File: src/rtl/wb_port_arbiter_if.sv
// Register-file write-port bundle: pipeline writeback request, multi-cycle result
// handshake and the registered write port itself.
interface wb_port_arbiter_if #(
  parameter int DATA_W = 32,
  parameter int REG_W  = 5
);
  logic              pipe_valid;
  logic              pipe_regwrite;
  logic [REG_W-1:0]  pipe_rd;
  logic [DATA_W-1:0] pipe_data;
  logic              pipe_stall;

  // mc handshake: a result transfers on any cycle with mc_valid && mc_ready; mc_valid
  // must not depend on mc_ready, and mc_rd/mc_data are only meaningful while mc_valid.
  logic              mc_valid;
  logic [REG_W-1:0]  mc_rd;
  logic [DATA_W-1:0] mc_data;
  logic              mc_ready;

  logic              rf_we;
  logic [REG_W-1:0]  rf_waddr;
  logic [DATA_W-1:0] rf_wdata;

  logic              dbg_force;

  modport slave (
    input  pipe_valid, pipe_regwrite, pipe_rd, pipe_data,
    input  mc_valid, mc_rd, mc_data,
    output pipe_stall, mc_ready, rf_we, rf_waddr, rf_wdata, dbg_force
  );

  modport master (
    output pipe_valid, pipe_regwrite, pipe_rd, pipe_data,
    output mc_valid, mc_rd, mc_data,
    input  pipe_stall, mc_ready, rf_we, rf_waddr, rf_wdata, dbg_force
  );
endinterface

File: src/rtl/wb_port_arbiter.sv
// Shares the register-file write port between the pipeline writeback stage and a
// small FIFO of multi-cycle results; an age counter forces a buffered result through.
module wb_port_arbiter #(
  parameter int DATA_W     = 32,
  parameter int REG_W      = 5,
  parameter int FIFO_DEPTH = 2,
  parameter int MAX_WAIT   = 4
) (
  input  logic             clk,
  input  logic             rst,
  wb_port_arbiter_if.slave bus
);
  localparam int PTR_W = (FIFO_DEPTH > 1) ? $clog2(FIFO_DEPTH) : 1;
  localparam int CNT_W = $clog2(FIFO_DEPTH + 1);
  localparam int WC_W  = $clog2(MAX_WAIT + 1);
  localparam logic [CNT_W-1:0] DEPTH_C    = CNT_W'(FIFO_DEPTH);
  localparam logic [WC_W-1:0]  MAX_WAIT_C = WC_W'(MAX_WAIT);

  typedef enum logic {ST_NORMAL, ST_FORCE} state_e;

  state_e            state_q, state_d;
  logic [WC_W-1:0]   wait_cnt_q, wait_cnt_d;
  logic [CNT_W-1:0]  count_q, count_d;
  logic [PTR_W-1:0]  rd_ptr_q, rd_ptr_d;
  logic [PTR_W-1:0]  wr_ptr_q, wr_ptr_d;
  logic [REG_W-1:0]  fifo_rd_q   [FIFO_DEPTH];
  logic [REG_W-1:0]  fifo_rd_d   [FIFO_DEPTH];
  logic [DATA_W-1:0] fifo_data_q [FIFO_DEPTH];
  logic [DATA_W-1:0] fifo_data_d [FIFO_DEPTH];
  logic              rf_we_q, rf_we_d;
  logic [REG_W-1:0]  rf_waddr_q, rf_waddr_d;
  logic [DATA_W-1:0] rf_wdata_q, rf_wdata_d;

  logic pipe_req, fifo_req, full, push, grant_pipe, grant_fifo;

  assign pipe_req   = bus.pipe_valid & bus.pipe_regwrite & (bus.pipe_rd != '0);
  assign fifo_req   = (count_q != '0);
  assign full       = (count_q == DEPTH_C);
  // Results addressed to x0 are accepted but never stored.
  assign push       = bus.mc_valid & ~full & (bus.mc_rd != '0);
  assign grant_pipe = (state_q == ST_NORMAL) & pipe_req;
  assign grant_fifo = fifo_req & ((state_q == ST_FORCE) | ~pipe_req);

  assign bus.mc_ready   = ~full;
  assign bus.pipe_stall = (state_q == ST_FORCE) & bus.pipe_valid;
  assign bus.rf_we      = rf_we_q;
  assign bus.rf_waddr   = rf_waddr_q;
  assign bus.rf_wdata   = rf_wdata_q;
  assign bus.dbg_force  = (state_q == ST_FORCE);

  always_comb begin
    fifo_rd_d   = fifo_rd_q;
    fifo_data_d = fifo_data_q;
    wr_ptr_d    = wr_ptr_q;
    rd_ptr_d    = rd_ptr_q;
    count_d     = count_q;
    if (push) begin
      fifo_rd_d[wr_ptr_q]   = bus.mc_rd;
      fifo_data_d[wr_ptr_q] = bus.mc_data;
      wr_ptr_d              = wr_ptr_q + PTR_W'(1);
    end
    if (grant_fifo) rd_ptr_d = rd_ptr_q + PTR_W'(1);
    if (push && !grant_fifo)      count_d = count_q + CNT_W'(1);
    else if (!push && grant_fifo) count_d = count_q - CNT_W'(1);

    state_d    = ST_NORMAL;
    wait_cnt_d = wait_cnt_q;
    if (state_q == ST_FORCE || grant_fifo) begin
      wait_cnt_d = '0;
    end else if (pipe_req && fifo_req) begin
      if (wait_cnt_q != MAX_WAIT_C) wait_cnt_d = wait_cnt_q + WC_W'(1);
      // The edge that brings the age up to its limit moves the head onto the port next.
      if (wait_cnt_d == MAX_WAIT_C) state_d = ST_FORCE;
    end
    if (count_d == '0) wait_cnt_d = '0;

    rf_we_d    = grant_pipe | grant_fifo;
    rf_waddr_d = rf_waddr_q;
    rf_wdata_d = rf_wdata_q;
    if (grant_pipe) begin
      rf_waddr_d = bus.pipe_rd;
      rf_wdata_d = bus.pipe_data;
    end else if (grant_fifo) begin
      rf_waddr_d = fifo_rd_q[rd_ptr_q];
      rf_wdata_d = fifo_data_q[rd_ptr_q];
    end
  end

  always_ff @(posedge clk or posedge rst) begin
    if (rst) begin
      state_q    <= ST_NORMAL;
      wait_cnt_q <= '0;
      count_q    <= '0;
      rd_ptr_q   <= '0;
      wr_ptr_q   <= '0;
      for (int i = 0; i < FIFO_DEPTH; i++) begin
        fifo_rd_q[i]   <= '0;
        fifo_data_q[i] <= '0;
      end
      rf_we_q    <= 1'b0;
      rf_waddr_q <= '0;
      rf_wdata_q <= '0;
    end else begin
      state_q     <= state_d;
      wait_cnt_q  <= wait_cnt_d;
      count_q     <= count_d;
      rd_ptr_q    <= rd_ptr_d;
      wr_ptr_q    <= wr_ptr_d;
      fifo_rd_q   <= fifo_rd_d;
      fifo_data_q <= fifo_data_d;
      rf_we_q     <= rf_we_d;
      rf_waddr_q  <= rf_waddr_d;
      rf_wdata_q  <= rf_wdata_d;
    end
  end
endmodule

File: src/flat_wrapper.sv
// flat-port wrapper written by rule: the top's interface ports become plain ports
module wb_port_arbiter_flat 
#(
  parameter int DATA_W     = 32,
  parameter int REG_W      = 5,
  parameter int FIFO_DEPTH = 2,
  parameter int MAX_WAIT   = 4
)
  (clk, rst, bus_pipe_valid, bus_pipe_regwrite, bus_pipe_rd, bus_pipe_data, bus_mc_valid, bus_mc_rd, bus_mc_data, bus_pipe_stall, bus_mc_ready, bus_rf_we, bus_rf_waddr, bus_rf_wdata, bus_dbg_force);
  wb_port_arbiter_if #(.DATA_W(DATA_W), .REG_W(REG_W)) bus_i ();
  input  logic clk;
  input  logic rst;
  input wire logic [$bits(bus_i.pipe_valid)-1:0] bus_pipe_valid;
  input wire logic [$bits(bus_i.pipe_regwrite)-1:0] bus_pipe_regwrite;
  input wire logic [$bits(bus_i.pipe_rd)-1:0] bus_pipe_rd;
  input wire logic [$bits(bus_i.pipe_data)-1:0] bus_pipe_data;
  input wire logic [$bits(bus_i.mc_valid)-1:0] bus_mc_valid;
  input wire logic [$bits(bus_i.mc_rd)-1:0] bus_mc_rd;
  input wire logic [$bits(bus_i.mc_data)-1:0] bus_mc_data;
  output wire logic [$bits(bus_i.pipe_stall)-1:0] bus_pipe_stall;
  output wire logic [$bits(bus_i.mc_ready)-1:0] bus_mc_ready;
  output wire logic [$bits(bus_i.rf_we)-1:0] bus_rf_we;
  output wire logic [$bits(bus_i.rf_waddr)-1:0] bus_rf_waddr;
  output wire logic [$bits(bus_i.rf_wdata)-1:0] bus_rf_wdata;
  output wire logic [$bits(bus_i.dbg_force)-1:0] bus_dbg_force;
  assign bus_i.pipe_valid = bus_pipe_valid;
  assign bus_i.pipe_regwrite = bus_pipe_regwrite;
  assign bus_i.pipe_rd = bus_pipe_rd;
  assign bus_i.pipe_data = bus_pipe_data;
  assign bus_i.mc_valid = bus_mc_valid;
  assign bus_i.mc_rd = bus_mc_rd;
  assign bus_i.mc_data = bus_mc_data;
  assign bus_pipe_stall = bus_i.pipe_stall;
  assign bus_mc_ready = bus_i.mc_ready;
  assign bus_rf_we = bus_i.rf_we;
  assign bus_rf_waddr = bus_i.rf_waddr;
  assign bus_rf_wdata = bus_i.rf_wdata;
  assign bus_dbg_force = bus_i.dbg_force;
  wb_port_arbiter #(.DATA_W(DATA_W), .REG_W(REG_W), .FIFO_DEPTH(FIFO_DEPTH), .MAX_WAIT(MAX_WAIT)) u_core (.clk(clk), .rst(rst), .bus(bus_i));
endmodule
File: config.mk
export PLATFORM = asap7
export DESIGN_NAME = wb_port_arbiter_flat
export DESIGN_NICKNAME = d
export VERILOG_FILES = /design/src/rtl/wb_port_arbiter_if.sv /design/src/rtl/wb_port_arbiter.sv /design/src/flat_wrapper.sv
export SDC_FILE = /design/constraint.sdc
export NUM_CORES = 1
export LEC_CHECK = 0
export ABC_AREA = 1
export BUFFER_PORTS_ARGS = -buffer_cell BUFx3_ASAP7_75t_R
export CAP_MARGIN = 10
export CORE_MARGIN = 1.2
export CORE_UTILIZATION = 35
export CORNER = TC
export DETAILED_ROUTE_END_ITERATION = 8
export GPL_TIMING_DRIVEN = 0
export HOLD_SLACK_MARGIN = 8.0
export REMOVE_ABC_BUFFERS = 1
export SLEW_MARGIN = 20
export SYNTH_ARGS = -nofsm -noshare
export SYNTH_HDL_FRONTEND = slang
export SYNTH_SLANG_ARGS = --single-unit
File: constraint.sdc
# times in ps, capacitances in fF
create_clock -name clk -period 330 [get_ports clk]
set_input_delay 33 -clock clk [delete_from_list [all_inputs] [get_ports clk]]
set_output_delay 33 -clock clk [all_outputs]
set_load 5 [all_outputs]
### Word-level counts from Yosys, hierarchy flattened

Cells that the tools add are included.

* multiplexer cells: 27
* add/subtract/negate cells: 5
* magnitude comparators: 3
* reduce and logical (&&, ||, !) cells: 13
* bitwise gates (word level): 14
* equal/unequal tests: 3

Operator list (count)
* 32-bit two-way mux: 6
* 64-bit bitwise mux: 1
* 32-bit demux with 1-bit select: 1
* 5-bit two-way mux: 6
* 3-bit two-way mux: 6
* 10-bit bitwise mux: 1
* 5-bit nonzero test: 2
* 1-bit bitwise AND: 7
* 5-bit demux with 1-bit select: 1
* 2-bit >= comparator, second input constant: 2
* 1-bit logical AND: 4
* 2-bit two-way mux: 2
* 1-bit NOT with 2-bit output: 2
* 2-bit nonzero test: 2
* 3-bit by 1-bit adder with 3-bit output, second input constant: 1
* 3-bit equality test, second input constant: 1
* 1-bit two-way mux: 3
* 3-bit != test, second input constant: 1
* 1-bit NOT: 3
* 3-bit nonzero test: 1
* 1-bit adder, second input constant: 2
* 2-bit by 1-bit adder with 2-bit output, second input constant: 1
* 2-bit equality test, second input constant: 1
* 1-bit zero test: 2
* 5 further kinds: 6

* output and inout port bits: 41
* flip-flop bits (word level): 120
* logic and storage cells: 77
* input port bits: 79

### Depth between registers and ports, before layout

Gate-level depths: netlist of the first run.

* depth in word-level cells: 11
* depth in mapped cells: 9
* gate-level depth less buffers: 8

### Least setup slack after synthesis of the first run

Ideal clock, no wire load.

* path kind: register to register
* start: register u_core.count_q[0]
* end: register u_core.wait_cnt_q[0]
* library setup time: 28.2 ps
* path buffers: 2
* setup slack: 63.8 ps
* period minus slack after synthesis: 266.2 ps
* stages on the path, launching flop included: 10
* data arrival time: 238.0 ps
* required time: 301.8 ps
* path through: DFFASRHQNx1 -> BUFx6f -> INVx3 -> OAI21x1 -> AOI21x1 -> BUFx6f -> OAI21x1 -> NAND3x1 -> AOI21x1 -> AOI211x1

* word-level cells in the longest chain between the ends: 10
* elaborated cells on any way between the ends: 20
* classes of those cells: add/sub (2); eq/ne (1); mux (4); bitwise (4); reduce/logical (9)

RTL lines
* from (decl): line wb_port_arbiter.sv:23 `logic [CNT_W-1:0] count_q, count_d;`
* from (signal assigned): line wb_port_arbiter.sv:106 `count_q <= count_d;`
* 2-bit equality test: line wb_port_arbiter.sv:38 `assign full = (count_q == DEPTH_C);`
* 1-bit NOT: line wb_port_arbiter.sv:40 `assign push = bus.mc_valid & ~full & (bus.mc_rd != '0);`
* 1-bit bitwise AND (2 in series): line wb_port_arbiter.sv:40
* 1-bit zero test: line wb_port_arbiter.sv:64 `else if (!push && grant_fifo) count_d = count_q - CNT_W'(1);`
* 1-bit logical AND: line wb_port_arbiter.sv:64
* 2-bit two-way mux: line wb_port_arbiter.sv:64
* 2-bit two-way mux: line wb_port_arbiter.sv:63 `if (push && !grant_fifo) count_d = count_q + CNT_W'(1);`
* 2-bit zero test: line wb_port_arbiter.sv:75 `if (count_d == '0) wait_cnt_d = '0;`
* 3-bit nonzero test (no line) or 3-bit two-way mux (tied branches)
* to (signal assigned): line wb_port_arbiter.sv:105 `wait_cnt_q <= wait_cnt_d;`
* to (decl): line wb_port_arbiter.sv:22 `logic [WC_W-1:0] wait_cnt_q, wait_cnt_d;`

Parallel ways exist; a longest one is shown, timed or not.
A chain may end at the register's enable or synchronous reset.

### Worst setup path after layout of the first run

* start: register u_core.count_q[0]
* end: register u_core.fifo_data_q[4] (netlist name)

* word-level cells in the longest chain between the ends: 4

RTL lines
* 2-bit equality test: line wb_port_arbiter.sv:38
* 1-bit NOT: line wb_port_arbiter.sv:40
* 1-bit bitwise AND (2 in series): line wb_port_arbiter.sv:40
* to (signal assigned): line wb_port_arbiter.sv:110 `fifo_data_q <= fifo_data_d;`
* to (decl): line wb_port_arbiter.sv:28 `logic [DATA_W-1:0] fifo_data_q [FIFO_DEPTH];`

No other way between the ends.

==> results of run 1 <==
synth_stat cells (3+ instances only):
cell type	count	share of area, %
AND2x2	22	2.1
AND3x1	42	4.1
AO21x1	79	7.7
AO221x1	19	3.1
AO22x1	4	0.59
AOI211x1	3	0.59
AOI21x1	10	1.3
BUFx2	31	2.5
BUFx3	3	0.29
BUFx4f	4	0.52
BUFx6f	3	0.49
DFFASRHQNx1	120	51
INVx1	100	4.9
NAND2x1	69	6.7
NOR2x1	34	3.3
NOR3x1	3	0.54
OA211x2	15	2.0
OA21x2	39	4.4
OAI21x1	14	1.8
XOR2x2	3	0.54
cells in the final DEF, fill, tap and decap left out, types with 22 or more instances in the layout:
cell / netlist / final
AND2x2: 22 / 22
AND3x1: 42 / 42
AO21x1: 79 / 79
BUFx2: 31 / 191
BUFx3: 3 / 125
BUFx6f: 3 / 29
DFFASRHQNx1: 120 / 120
INVx1: 100 / 99
NAND2x1: 69 / 68
NOR2x1: 34 / 32
OA21x2: 39 / 39
TIEHIx1: 1 / 120
stage by stage:
stage | total power (uW) | cells | utilization (%) | hold WS, ps | cell area, um2
global placement | 2030 | 942 | 42.1 | 57.7 | 105
floorplan | 1830 | 707 | - | 40.9 | 91.3
CTS | 2690 | 1195 | 51.7 | 8.01 | 129
global route | 2790 | 1201 | 51.9 | 8.32 | 130
detailed placement | 2150 | 973 | 44.1 | 55.8 | 110
finish | 2680 | 1201 | 51.9 | 11.9 | 130
what timing repair did:
action | 4_1_cts | 5_1_grt
endpoints found under the hold margin | 148 | 3
hold buffers | 187 | 3
setup buffers | 3 | 3
resized for setup | 1 | 2
setup endpoints to repair | 67 | 21
area by class of cell:
class                   instances  area (um2)  area share, %
repair buffers                346        29.8           23.0
tie cells                     120        5.25           4.05
clock inverters                13        1.20          0.923
inverters                     102        4.55           3.51
multi-input cells             365        36.2           28.0
flip-flops and latches        120        45.5           35.1
well taps                     116        3.38           2.61
clock buffers                  19        3.62           2.79
per-layer routing:
| layer | global-route usage (%) | wire [um] | vias up |
|---|---|---|---|
| M1 | - | - | 2818 |
| M2 | 17.7 | 846 | 3951 |
| M3 | 15.0 | 987 | 331 |
| M4 | 2.32 | 147 | 66 |
| M5 | 2.04 | 63 | 0 |
| M6 | 0 | 0 | 0 |
| M7 | 0 | 0 | - |
power by group through the flow:
stage / registers, uW / clock network, uW / logic, uW
2_1_floorplan: 908 / 0 / 919
3_3_place_gp: 919 / 0 / 1120
3_5_place_dp: 867 / 0 / 1280
4_1_cts: 854 / 455 / 1380
5_1_grt: 866 / 470 / 1450
6_report: 853 / 448 / 1380
worst max-delay path, stage by stage, from the launching register on:
cell and delay (ps):
DFFASRHQNx1 70, INVx3 21, OAI21x1 13, AOI21x1 27, BUFx6f 30, NAND2x2 20, BUFx6f 28, BUFx6f 26
NAND2x1 13, OA21x2 23, BUFx2 17
state kept, by name (all words and copies together) (netlist names):
register              count
u_core.fifo_data_q       64
u_core.wait_cnt_q         3
u_core.bus.rf_wdata      32
u_core.rd_ptr_q           1
u_core.fifo_rd_q         10
u_core.count_q            2
u_core.bus.dbg_force      1
u_core.bus.rf_we          1
u_core.wr_ptr_q           1
u_core.bus.rf_waddr       5
logic make-up after synthesis:
group,Yosys count,synth area share (%)
AND/OR/NAND/NOR,177,17.8
buffers and inverters,143,8.86
flip-flops,120,50.8
XOR/XNOR,4,0.716
other,1,0.0489
AO/OA/AOI/OAI,184,21.8
final timing paths:
| kind | startpoint | endpoint | slack (ps) | depth (start not counted) |
|---|---|---|---|---|
| setup / recovery | u_core.count_q[0]$_DFF_PP0_ | u_core.fifo_data_q[4]$_DFFE_PP0P_ | 15 | 10 |
| hold / removal | bus_mc_rd[4] | u_core.fifo_rd_q[4]$_DFFE_PP0P_ | 12 | 4 |
| setup reg to reg | u_core.count_q[0]$_DFF_PP0_ | u_core.fifo_data_q[4]$_DFFE_PP0P_ | 15 | 10 |
| hold reg to reg | u_core.fifo_data_q[23]$_DFFE_PP0P_ | u_core.fifo_data_q[23]$_DFFE_PP0P_ | 69 | 2 |
| max in group asynchronous | rst | u_core.fifo_data_q[59]$_DFFE_PP0P_ | 223 | 6 |
| min in group asynchronous | rst | u_core.fifo_rd_q[0]$_DFFE_PP0P_ | 18 | 5 |
==> flow_summary_export.csv, run 1 <==
group,metric,value,unit
die,fp.dieArea,338,um2
job,maxCapViolCount,0,
detailed_routing,drt-wirelength-per-cell,1.70,um
pwr,switchingPower,1010,uW
synthesis,yosysWarnings,1,
clock_tree,cts_tree,"done",
timing,slew_headroom,52.9,%
global_routing,grt_start_max_net_pins,49,
synthesis,synth.yosys.seq_area_share,50.8,%
detailed_routing,num_vias,7166,
worst_setup_path,cp_data_required_time,393,ps
detailed_routing,totalWireLength,2040,um
clock_tree,source_to_sink_clock_delay_at_the_later_pin_of_the_worst_skew_pair,83,ps
timing,setup_repair_after_global_routing_missed_its_margin,"false",
pwr,seq_power_share,31.9,%
timing,worst_pin_slew,151,ps
placement,place.gp.congestion,0.517,
detailed_routing,drc,0,
die,die_w,18.4,um
pwr,power.combinational.fraction,51.4,%
clock_tree,clk_root_buffer_cell,"BUFx4",
clock_tree,clkSinkCount,120,
detailed_routing,first_iter_violations,148,
placement,placement.setup.worst_slack,-27.6,ps
die,std_cell_rows,58,
final_layout,layout.nets,1151,
synthesis,synthesis.instances,629,
timing,fin_setup_tns,0,ps
pwr,cellLeakagePower,0.0935,uW
pwr,p_int,1670,uW
worst_setup_path,start_kind,"flip-flop",
run_status,run_status,"completed",
synthesis,mappedNetlistArea,89.5,um2
synthesis,yosys.cell_types.count,29,
die,start_util,35.9,%
pwr,power_density,20700,nW/um2
timing,fin_ws,15.1,ps
pwr,switching_share,37.6,%
detailed_routing,detail-route-antenna-nets,0,
final_layout,areaGrowthSynthToFinish,44.6,%
die,ioPinCount,120,
synthesis,async_reset_ff_share,100,%
global_routing,number_of_global_route_vias_before_repair,6940,
clock_tree,clk_transition_reported_paths,16,ps
detailed_routing,router_iterations_before_antenna_repair,3,
clock_tree,cts_max_path_buffers,2,
global_routing,first_pass_grt_wire_length,3370,um
synthesis,primary_flip_flop_cell_chosen_by_synthesis_mapping,"DFFASRHQNx1",
worst_setup_path,crit_fanout,12,
timing,finalHoldViolCount,0,
global_routing,grt_use_total,7.56,%
timing,final_slew_violations,0,
synthesis,ff_latch_count_synth,120,
synthesis,syn_area_per_cell,0.142,um2
final_layout,fillCellCount,1382,
timing,skew,5.27,ps
timing,max_clk_rate,3.18,GHz
pwr,clkPwrFrac,16.7,%
clock_tree,num_cts_buffers,17,
die,area_of_the_core_region,249,um2
worst_setup_path,timing_worst_setup_path_type,"flip-flop to flip-flop",
detailed_routing,detail_route.vias_per_cell,5.97,
timing,min_period,315,ps
worst_setup_path,end_kind,"flip-flop",
timing,setup_viol,0,
worst_setup_path,worst_ep_arrival_time,378,ps
pwr,peakVddDrop,7240,uV
placement,hpwl,1410,um
global_routing,globalRoute.totalOverflow,0,
die,die_h,18.4,um
timing,post-route-period-util,95.4,%
final_layout,final_layout_size_suffix_gt1_share,42.9,%
final_layout,num_antenna_cells,0,
clock_tree,htreeDepth,4,
placement,placement.io_buffers,119,
hold_path,hold_path.class,"input port to flip-flop",
No activity file was read; power rests on OpenSTA's default activity.
==> run 2: changes to the inputs <==
--- a/config.mk
+++ b/config.mk
@@ -11,6 +11,7 @@
 export CORE_MARGIN = 1.2
 export CORE_UTILIZATION = 35
 export CORNER = TC
+export CTS_BUF_LIST = BUFx16f_ASAP7_75t_R
 export DETAILED_ROUTE_END_ITERATION = 8
 export GPL_TIMING_DRIVEN = 0
 export HOLD_SLACK_MARGIN = 8.0
==> run 2 against run 1 <==
  * Wire length fell by 5.4%
  * Die area did not move
  * Clock skew fell by 0.054 ps
  * Global-route usage fell by 0.40 points
  * Setup slack improved by 0.27 ps
  * Cell count fell by 11%
  * Power rose by 2.8%
  * Register-to-register slack barely moved
  * Via count fell by 8.3%
  * Sequential share of layout area rose by 2.3 points
  * Largest cell class unchanged
==> flow_summary_export.csv, run 2 (synthesis results as in run 1) <==
group,metric,value,unit
run_status,run_status,"completed",
worst_setup_path,cp_data_required_time,365,ps
timing,final_slew_violations,0,
clock_tree,clk_transition_reported_paths,12,ps
worst_setup_path,timing_worst_setup_path_type,"flip-flop to flip-flop",
timing,skew,5.21,ps
global_routing,grt_use_total,7.17,%
final_layout,final_instance_count_without_filler_cells,1067,
placement,placement.io_buffers,119,
global_routing,first_pass_grt_wire_length,3150,um
timing,post-route-period-util,95.3,%
final_layout,registers.top_by_ff_count,"u_core.fifo_data_q",
timing,max_clk_rate,3.18,GHz
hold_path,hold_path.class,"input port to flip-flop",
clock_tree,cts_max_path_buffers,2,
detailed_routing,detail_route.vias_per_cell,6.16,
final_layout,final_common_cell,"BUFx3",
worst_setup_path,end_kind,"flip-flop",
worst_setup_path,worst_ep_arrival_time,349,ps
clock_tree,cts_tree,"done",
clock_tree,num_cts_buffers,17,
die,ioPinCount,120,
worst_setup_path,start_kind,"flip-flop",
timing,min_period,315,ps
timing,worst_pin_slew,150,ps
global_routing,number_of_global_route_vias_before_repair,6227,
final_layout,layout.nets,1017,
die,die_w,18.4,um
detailed_routing,totalWireLength,1930,um
clock_tree,htreeDepth,4,
global_routing,globalRoute.totalOverflow,0,
final_layout,areaGrowthSynthToFinish,35.8,%
worst_setup_path,crit_fanout,10,
die,area_of_the_core_region,249,um2
detailed_routing,router_iterations_before_antenna_repair,3,
final_layout,mostFrequentLayoutCells,"124 x BUFx3, 120 x DFFASRHQNx1, 120 x TIEHIx1",
placement,placedCellCount,973,
final_layout,num_antenna_cells,0,
detailed_routing,num_vias,6571,
detailed_routing,wl_m4,145,um
detailed_routing,detail-route-antenna-nets,0,
die,start_util,35.9,%
clock_tree,clkSinkCount,120,
pwr,power_density,22600,nW/um2
die,die_h,18.4,um
detailed_routing,drc,0,
die,fp.dieArea,338,um2
timing,setup_viol,0,
detailed_routing,first_iter_violations,150,
final_layout,final_layout_size_suffix_gt1_share,34.7,%
detailed_routing,drt-wirelength-per-cell,1.81,um
timing,finalHoldViolCount,0,
job,maxCapViolCount,0,
placement,hpwl,1410,um
timing,slew_headroom,53.2,%
pwr,peakVddDrop,7210,uV
placement,place.gp.congestion,0.517,
final_layout,largest_register_ffs,64,
detailed_routing,m3_length,907,um
detailed_routing,route.layer.m2.wl,815,um
pwr,cellLeakagePower,0.0874,uW
clock_tree,clk_root_buffer_cell,"BUFx16f",
clock_tree,source_to_sink_clock_delay_at_the_later_pin_of_the_worst_skew_pair,59,ps
global_routing,grt_start_max_net_pins,49,
die,std_cell_rows,58,
timing,fin_setup_tns,0,ps
-- run 2: critical path, stage by stage (launching register included) --
cell and delay [ps]:
DFFASRHQNx1 75, NAND3x1 26, AOI21x1 27, BUFx6f 33, NOR2x2 23, BUFx6f 27, NAND2x1 15, NAND3x1 19
AOI21x1 20, AOI211x1 19
-- run 2: where the power goes --
group          internal (uW)  switching (uW)
registers                746             109
logic                    625             669
clock network            372             230
total                   1740            1010
-- run 2: final timing paths --
kind | slack, ps | end | from | cells past startpoint
hold reg to reg | 69 | u_core.fifo_data_q[3]$_DFFE_PP0P_ | u_core.fifo_data_q[3]$_DFFE_PP0P_ | 2
setup reg to reg | 15 | u_core.wait_cnt_q[1]$_DFFE_PP0P_ | u_core.bus.dbg_force$_DFF_PP0_ | 9
hold / removal | 13 | u_core.bus.rf_waddr[2]$_DFFE_PP0P_ | bus_pipe_rd[2] | 3
min in group asynchronous | 23 | u_core.bus.rf_wdata[3]$_DFFE_PP0P_ | rst | 4
max in group asynchronous | 207 | u_core.wait_cnt_q[1]$_DFFE_PP0P_ | rst | 5
setup / recovery | 15 | u_core.wait_cnt_q[1]$_DFFE_PP0P_ | u_core.bus.dbg_force$_DFF_PP0_ | 9
-- run 2: cell type report --
type,instances,area [um2]
Clock buffer,17,5.45
Tap cell,116,3.38
Clock inverter,15,1.30
Inverter,102,4.55
Timing Repair Buffer,212,20.0
Fill cell,1355,128
Tie cell,120,5.25
Multi-Input combinational cell,365,36.2
Sequential cell,120,45.5
-- run 2: metrics by stage --
stage               area, um2  setup slack (ps)  util (%)  total power, uW  hold WS [ps]
floorplan                91.3              -271         -             1830          40.9
global placement          105              -447      42.1             2030          57.7
detailed placement        110             -27.6      44.1             2150          55.8
CTS                       121              1.33      48.6             2770          9.95
global route              122            -0.313      48.7             2860          10.3
finish                    122              15.4      48.7             2750          13.3
-- run 2: metal layers --
layer	global-route usage, %	part of all wire [%]
M6	0	0
M4	2.10	7.5
M2	17.4	42
M7	0	0
M5	2.35	3.4
M3	13.4	47
-- run 2: timing repair --
| item | CTS | global route |
|---|---|---|
| hold endpoints to repair | 122 | 0 |
| gates resized for setup | 1 | 1 |
| pin swaps | 0 | 0 |
| setup endpoints to repair | 67 | 11 |
| hold buffers | 57 | 0 |
| setup buffers | 3 | 2 |
==> run 3: changes to the inputs <==
--- a/config.mk
+++ b/config.mk
@@ -15,7 +15,6 @@
 export DETAILED_ROUTE_END_ITERATION = 8
 export GPL_TIMING_DRIVEN = 0
 export HOLD_SLACK_MARGIN = 8.0
-export REMOVE_ABC_BUFFERS = 1
 export SLEW_MARGIN = 20
 export SYNTH_ARGS = -nofsm -noshare
 export SYNTH_HDL_FRONTEND = slang
==> run 3 against run 2 <==
  * Largest cell class unchanged
  * Power shrank 0.69%
  * Register-to-register slack gained 17 ps
  * Die area is the same
  * Cell count grew 0.56%
  * Setup slack gained 17 ps
  * Final area shrank 0.94%
  * First-iteration DRC count grew 17%
  * Clock skew grew 0.83 ps
  * Clock-buffer cell count is the same
  * Combinational power is essentially flat
  * Worst hold slack lost 0.60 ps
  * Global-route usage grew 0.77 points
  * Largest power group unchanged
==> flow_summary_export.csv, run 3 (synthesis results as in run 1) <==
group,metric,value,unit
placement,place.gp.congestion,0.545,
clock_tree,clk_root_buffer_cell,"BUFx16f",
clock_tree,clkSinkCount,120,
worst_setup_path,timing_worst_setup_path_type,"flip-flop to flip-flop",
pwr,power_density,22700,nW/um2
worst_setup_path,start_kind,"flip-flop",
detailed_routing,first_iter_violations,176,
timing,finalHoldViolCount,0,
clock_tree,source_to_sink_clock_delay_at_the_later_pin_of_the_worst_skew_pair,60,ps
detailed_routing,detail-route-antenna-nets,0,
final_layout,final_instance_count_without_filler_cells,1073,
die,die_h,18.4,um
hold_path,hold_path.class,"input port to flip-flop",
worst_setup_path,end_kind,"flip-flop",
final_layout,num_antenna_cells,0,
timing,min_period,297,ps
global_routing,globalRoute.totalOverflow,0,
job,maxCapViolCount,0,
clock_tree,postCtsSetupBuffers,0,
placement,hpwl,1570,um
timing,fin_setup_tns,0,ps
timing,setup_viol,0,
run_status,run_status,"completed",
timing,setup_repair_after_global_routing_missed_its_margin,"false",
timing,skew,6.04,ps
global_routing,grt_start_max_net_pins,47,
detailed_routing,detail_route.vias_per_cell,6.35,
final_layout,areaGrowthSynthToFinish,34.5,%
placement,placement.io_buffers,119,
final_layout,final_layout_size_suffix_gt1_share,35.0,%
final_layout,largest_register_ffs,64,
detailed_routing,drt-wirelength-per-cell,2.02,um
final_layout,final_common_cell,"BUFx3",
pwr,cellLeakagePower,0.0841,uW
die,area_of_the_core_region,249,um2
detailed_routing,totalWireLength,2170,um
clock_tree,post_cts_resized,0,
placement,placedCellCount,985,
timing,holdWs,12.7,ps
global_routing,grt_use_total,7.94,%
clock_tree,cts_tree,"done",
worst_setup_path,worst_ep_arrival_time,334,ps
timing,final_slew_violations,0,
timing,max_clk_rate,3.36,GHz
clock_tree,htreeDepth,4,
clock_tree,num_cts_buffers,17,
detailed_routing,drc,0,
die,ioPinCount,120,
detailed_routing,num_vias,6813,
final_layout,layout.nets,1023,
detailed_routing,router_iterations_before_antenna_repair,4,
die,die_w,18.4,um
timing,worst_pin_slew,93.0,ps
final_layout,registers.top_by_ff_count,"u_core.fifo_data_q",
worst_setup_path,cp_data_required_time,367,ps
clock_tree,clk_transition_reported_paths,13,ps
global_routing,number_of_global_route_vias_before_repair,6325,
die,std_cell_rows,58,
timing,post-route-period-util,90.1,%
pwr,peakVddDrop,7370,uV
clock_tree,cts_hold_buffers,56,
final_layout,mostFrequentLayoutCells,"122 x BUFx3, 120 x DFFASRHQNx1, 120 x TIEHIx1",
clock_tree,cts_max_path_buffers,2,
die,start_util,35.9,%
die,fp.dieArea,338,um2
global_routing,first_pass_grt_wire_length,3390,um
worst_setup_path,crit_fanout,10,
timing,slew_headroom,70.9,%
run 3: cell types whose count changed in the layout (fill, tap and decap cells not counted), moves of 4 or more:
cell    change
BUFx6f     -26
BUFx2      +30
INVx4       -4
INVx2       +4
BUFx4f      +4
run 3: cell type report:
cell class | instances | area (um2)
buffer | 41 | 3.43
clock buffer | 17 | 5.45
clock inverter | 15 | 1.47
fill | 1334 | 129
inverter | 102 | 4.55
multi-input combinational | 365 | 36.1
sequential | 120 | 45.5
tap | 116 | 3.38
tie | 120 | 5.25
timing repair buffer | 177 | 15.4
run 3: where the power goes:
group / switching [uW] / internal, uW
sequential: 101 / 746
combinational: 700 / 586
clock: 228 / 371
run 3: worst paths after layout:
path | startpoint | end | slack (ps) | depth (start not counted)
worst max-delay path | u_core.count_q[0]$_DFF_PP0_ | u_core.fifo_data_q[18]$_DFFE_PP0P_ | 33 | 9
worst min-delay path | bus_mc_data[8] | u_core.fifo_data_q[8]$_DFFE_PP0P_ | 13 | 3
worst max register to register | u_core.count_q[0]$_DFF_PP0_ | u_core.fifo_data_q[18]$_DFFE_PP0P_ | 33 | 9
worst min register to register | u_core.fifo_rd_q[6]$_DFFE_PP0P_ | u_core.fifo_rd_q[6]$_DFFE_PP0P_ | 69 | 2
max in group asynchronous | rst | u_core.fifo_data_q[2]$_DFFE_PP0P_ | 204 | 5
min in group asynchronous | rst | u_core.bus.rf_wdata[27]$_DFFE_PP0P_ | 20 | 4
run 3: worst max-delay path: stages (launching register included):
cell,delay [ps]
DFFASRHQNx1,59
BUFx6f,26
INVx3,15
OAI21x1,13
AOI21x1,37
NAND2x1,22
BUFx6f,28
BUFx4f,31
NAND2x1,16
OA21x2,24
run 3: metal layers:
| layer | global-route usage (%) | up-vias | wire, um |
|---|---|---|---|
| M1 | - | 2562 | - |
| M2 | 18.9 | 3791 | 879 |
| M3 | 15.2 | 370 | 1030 |
| M4 | 1.93 | 90 | 153 |
| M5 | 2.96 | 0 | 103 |
| M6 | 0 | 0 | 0 |
| M7 | 0 | - | 0 |
run 3: through the flow:
step	worst slack (ps)	area, um2	utilization, %	power [uW]
detailed placement	36.2	109	43.9	2130
global route	20.8	120	48.3	2830
floorplan	63.8	94.8	-	1860
finish	32.7	120	48.3	2730
global placement	36.7	109	43.5	2130
CTS	34.1	120	48.3	2750
